==> config.mk <==
export PLATFORM = ihp-sg13g2
export DESIGN_NAME = serial_paralelo_rx
export DESIGN_NICKNAME = d
export VERILOG_FILES = /design/src/rtl/serial_paralelo_rx.sv
export SDC_FILE = /design/constraint.sdc
export NUM_CORES = 1
export LEC_CHECK = 0
export ABC_AREA = 0
export ABC_CLOCK_PERIOD_IN_PS = 1320
export BUFFER_PORTS_ARGS = -buffer_cell sg13g2_buf_4
export CORE_MARGIN = 17
export CORE_UTILIZATION = 25
export CTS_CLUSTER_DIAMETER = 60
export DETAILED_ROUTE_END_ITERATION = 6
export GPL_ROUTABILITY_DRIVEN = 0
export HOLD_SLACK_MARGIN = 0.1
export MAX_ROUTING_LAYER = Metal4
export SYNTH_ARGS = -nofsm -noshare
export SYNTH_HDL_FRONTEND = slang
export SYNTH_SLANG_ARGS = --single-unit
==> constraint.sdc <==
create_clock -name clk_32f -period 1.32 [get_ports clk_32f]
set_input_delay 0.066 -clock clk_32f [delete_from_list [all_inputs] [get_ports clk_32f]]
set_output_delay 0.066 -clock clk_32f [all_outputs]
set_load 0.05 [all_outputs]
==> src/rtl/serial_paralelo_rx.sv <==
// serial_paralelo_rx: serial-to-parallel receiver that hunts for COMMA at any bit offset,
// locks byte alignment after BC_COUNT aligned COMMAs and then emits one byte every 8 cycles.
module serial_paralelo_rx #(
    parameter logic [7:0] COMMA    = 8'hBC,
    parameter int         BC_COUNT = 4
) (
    input  logic       clk_32f,
    input  logic       reset,
    input  logic       data_in,
    output logic [7:0] data_out,
    output logic       valid_out,
    output logic       byte_strobe,
    output logic       active
);
    typedef enum logic [1:0] {SEARCH, ALIGN, ACTIVE} state_t;
    state_t     state, state_nx;
    logic [7:0] shreg, win, data_nx;
    logic [2:0] bitcnt, bitcnt_nx;
    logic [3:0] bc_cnt, bc_cnt_nx;
    logic       valid_nx, strobe_nx, active_nx, comma;
    assign win   = {shreg[6:0], data_in};
    assign comma = win == COMMA;
    always_comb begin
        state_nx  = state;
        bitcnt_nx = bitcnt + 3'd1;
        bc_cnt_nx = bc_cnt;
        data_nx   = data_out;
        valid_nx  = valid_out;
        strobe_nx = 1'b0;
        active_nx = active;
        case (state)
            SEARCH: if (comma) begin
                bitcnt_nx = 3'd0;
                bc_cnt_nx = 4'd1;
                state_nx  = (BC_COUNT == 1) ? ACTIVE : ALIGN;
                active_nx = BC_COUNT == 1;
            end
            // only the locked boundary is examined; a straddling COMMA is ignored
            ALIGN: if (bitcnt == 3'd7) begin
                if (comma) begin
                    bc_cnt_nx = bc_cnt + 4'd1;
                    if (bc_cnt + 4'd1 == BC_COUNT[3:0]) begin
                        state_nx  = ACTIVE;
                        active_nx = 1'b1;
                    end
                end else begin
                    state_nx  = SEARCH;
                    bc_cnt_nx = 4'd0;
                end
            end
            ACTIVE: if (bitcnt == 3'd7) begin
                data_nx   = win;
                valid_nx  = !comma;
                strobe_nx = 1'b1;
            end
            default: state_nx = SEARCH;
        endcase
    end
    always_ff @(posedge clk_32f) begin
        if (!reset) begin
            state       <= SEARCH;
            shreg       <= 8'h00;
            bitcnt      <= 3'd0;
            bc_cnt      <= 4'd0;
            data_out    <= 8'h00;
            valid_out   <= 1'b0;
            byte_strobe <= 1'b0;
            active      <= 1'b0;
        end else begin
            state       <= state_nx;
            shreg       <= win;
            bitcnt      <= bitcnt_nx;
            bc_cnt      <= bc_cnt_nx;
            data_out    <= data_nx;
            valid_out   <= valid_nx;
            byte_strobe <= strobe_nx;
            active      <= active_nx;
        end
    end
endmodule

==> flow_metrics.py <==
metrics = {
    "worst_setup_path": {
        "worstPathArrival_ps": 1210,
        "cp-startpoint": "data_in",
        "rr_startpoint": "shreg[1]$_SDFF_PN0_",
        "rrSetupSlack_ps": 230,
        "r2r-end": "bc_cnt[2]$_SDFFE_PN0P_",
        "critPathLaunchType": "primary input",
        "worstPathRequired_ps": 1390,
        "critical_path_class": "in -> reg",
        "critPathCaptureType": "flip-flop",
        "path_max_fanout": 5,
        "reg2reg_depth": 5,
    },
    "sta": {
        "setup_tns_ps": 0,
        "finalSetupViolCount": 0,
        "fmax_mhz": 873,
        "rsz0062_at_grt": "false",
        "layout_min_cycle_time_ps": 1150,
        "slew_violations": 0,
        "maxSlewHeadroom": 0.886,
        "hold_viol_final": 0,
        "drv_fanout": 0,
        "tightestPinTransition_ps": 287,
        "finalCritPeriodShare": 0.868,
        "skew_ps": 4.98,
    },
    "pwr": {
        "irDropWorstVdd_uv": 4550,
        "power.density_nw_per_um2": 553,
        "p_sw_uw": 196,
        "p_clk_frac": 0.211,
        "power_leakage_nw": 365,
        "p_int_mw": 1.27,
        "combinationalPowerShare": 0.025,
        "total_power_mw": 1.47,
        "switching_share": 0.134,
        "seqPwrFrac": 0.763,
    },
    "global_routing": {
        "overflow": 0,
        "grt_first_pass_wirelength_mm": 5.42,
        "grt_pass1_vias": 963,
        "grt_antenna_before_repair": 0,
        "grt_max_degree": 9,
        "track_usage": 0.0427,
    },
    "detailed_routing": {
        "antenna_left": 0,
        "wl_per_cell_um": 19.2,
        "vias_per_cell": 5.45,
        "drc": 0,
        "drt-initial-drc-count": 43,
        "num_vias": 927,
        "drtPass1Iterations": 4,
        "wirelength_mm": 3.26,
    },
    "cts": {
        "cts_tree": "done",
        "cts_num_sinks": 27,
        "cts_buffer_depth": 2,
        "ctsHtreeMaxLevel": 2,
        "cts_root_buf": "buf_4",
        "clk_latency_ps": 200,
        "cts-buffers-inserted": 5,
        "cts_setup_buffers": 0,
        "clk_pin_slew_ps": 50,
    },
    "synthesis": {
        "ys_types": 23,
        "yosysSeqAreaShare": 0.612,
        "yosys_warnings": 1,
        "synth_area_per_cell_um2": 17.7,
        "synth-xor-area-share": 0.0134,
        "yosys.area_share.simple": 0.226,
        "syn_inst": 122,
        "synthMuxAreaShare": 0,
        "synth-compound-area-share": 0.124,
        "synth_comb_area_leader": "simple AND/OR/NAND/NOR gates",
        "ys_ff_latch": 27,
        "syn-cell-area_um2": 2160,
    },
    "layout": {
        "diodes": 0,
        "final_cells": 170,
        "fillCellCount": 575,
        "nets": 174,
        "drive_gt1_frac": 0.129,
        "syn2layout_area_growth_pct": 22.9,
    },
    "job": {
        "maxCapViolations": 0,
    },
    "die": {
        "row_count": 24,
        "die_h_um": 127,
        "taps": 0,
        "coreArea_um2": 8400,
        "die_area_um2": 16100,
        "die_w_um": 127,
        "num_io_pins": 14,
        "start_util": 0.257,
    },
    "hold_path": {
        "whs_path_depth": 1,
        "holdCritPathClass": "reg -> reg",
        "hold-path-endpoint": "shreg[2]$_SDFF_PN0_",
        "hold_start": "shreg[1]$_SDFF_PN0_",
    },
    "placement": {
        "dp.final_hpwl_mm": 2.50,
        "io_buffers": 13,
        "dp_cells": 162,
    },
    "outcome": {
        "status": "finished, final reports clean",
    },
}
critical path, stage by stage:
cell and delay (ps):
dlygate4sd3_1 360, buf_4 80, nor2_2 60, nand4_1 280, nor3_2 170, nand4_1 140, o21ai_1 50
worst max path at each step:
stage                                   to  slack (ps)
global placement    bc_cnt[2]$_SDFFE_PN0P_         280
detailed placement  bc_cnt[2]$_SDFFE_PN0P_         250
finish              bc_cnt[2]$_SDFFE_PN0P_         170
CTS                 bc_cnt[2]$_SDFFE_PN0P_         170
global route        bc_cnt[2]$_SDFFE_PN0P_          80
floorplan           bc_cnt[2]$_SDFFE_PN0P_         380
metrics by stage:
stage | hold WS [ps] | cell area (µm²) | setup slack, ps | utilization
3_3_place_gp | 235 | 2550 | 276 | 0.303
3_5_place_dp | 240 | 2550 | 250 | 0.303
6_report | 293 | 2660 | 175 | 0.316
4_1_cts | 297 | 2660 | 173 | 0.316
2_1_floorplan | 153 | 2350 | 376 | -
5_1_grt | 314 | 2660 | 77.4 | 0.316
area by class of cell:
type                            instances  area (µm²)  share of cell area
Timing Repair Buffer                   21         265              0.0997
Clock buffer                            5        72.6              0.0273
Tie cell                               27         196              0.0737
Clock inverter                          1        5.44             0.00205
Sequential cell                        27        1320               0.498
Inverter                                2        10.9             0.00410
Multi-Input combinational cell         87         786               0.296
power groups by stage:
stage          Combinational (mW)  Clock [mW]  Sequential [mW]
2_1_floorplan              0.0241           0             1.14
6_report                   0.0374       0.311             1.12
5_1_grt                    0.0435       0.350             1.12
4_1_cts                    0.0370       0.325             1.12
3_3_place_gp               0.0327           0             1.14
3_5_place_dp               0.0332           0             1.14
repair_timing:
| action | CTS | global route |
|---|---|---|
| resized for setup | 0 | 0 |
| hold endpoints to repair | 3 | 0 |
| hold buffers | 2 | 0 |
Yosys cell counts:
cell type / count / share of area
inv_1: 2 / 0.0050
and4_1: 1 / 0.0067
a21oi_1: 14 / 0.059
nor3_1: 5 / 0.021
nand4_1: 2 / 0.010
nor2_2: 2 / 0.010
dfrbpq_1: 27 / 0.61
or2_1: 1 / 0.0042
nand3b_1: 1 / 0.0059
xor2_1: 1 / 0.0067
nand2_1: 15 / 0.050
buf_1: 5 / 0.017
a21o_1: 1 / 0.0059
nand3_1: 3 / 0.013
and2_1: 11 / 0.046
tiehi: 1 / 0.0034
a22oi_1: 1 / 0.0050
o21ai_1: 13 / 0.055
nand2b_1: 2 / 0.0084
nor2b_2: 1 / 0.0059
nor3_2: 1 / 0.0076
nor2_1: 11 / 0.037
xnor2_1: 1 / 0.0067
cells by family (layout without fill, tap and decap cells):
group                  after synthesis  after routing
XOR/XNOR                             2              2
other                                1             27
AND/OR/NAND/NOR                     56             56
buffers and inverters                7             29
AO/OA/AOI/OAI                       29             29
flip-flops                          27             27
metal layers:
layer,up-vias,routed length [µm],global-route usage
Metal1,503,-,-
Metal2,413,1750,0.0799
Metal3,11,1420,0.0468
Metal4,0,89,0
Metal5,-,0,-
flip-flops by register name, summed over array words and instances (netlist names):
signal	cells
valid_out	1
bitcnt	3
state	2
bc_cnt	4
active	1
shreg	7
byte_strobe	1
data_out	8
cells in the final DEF (no fill, tap or decap), types with 2 or more instances in the layout:
cell type / instances
nand4_1: 2
dlygate4sd3_1: 2
nor2_2: 2
nor3_1: 5
o21ai_1: 13
nand3_1: 3
dfrbpq_1: 27
a21oi_1: 14
nand2b_1: 2
inv_1: 3
nand2_1: 15
nor2_1: 11
and2_1: 11
buf_1: 6
buf_4: 18
tiehi: 27
Note: power is estimated with default switching activity, not from simulation.
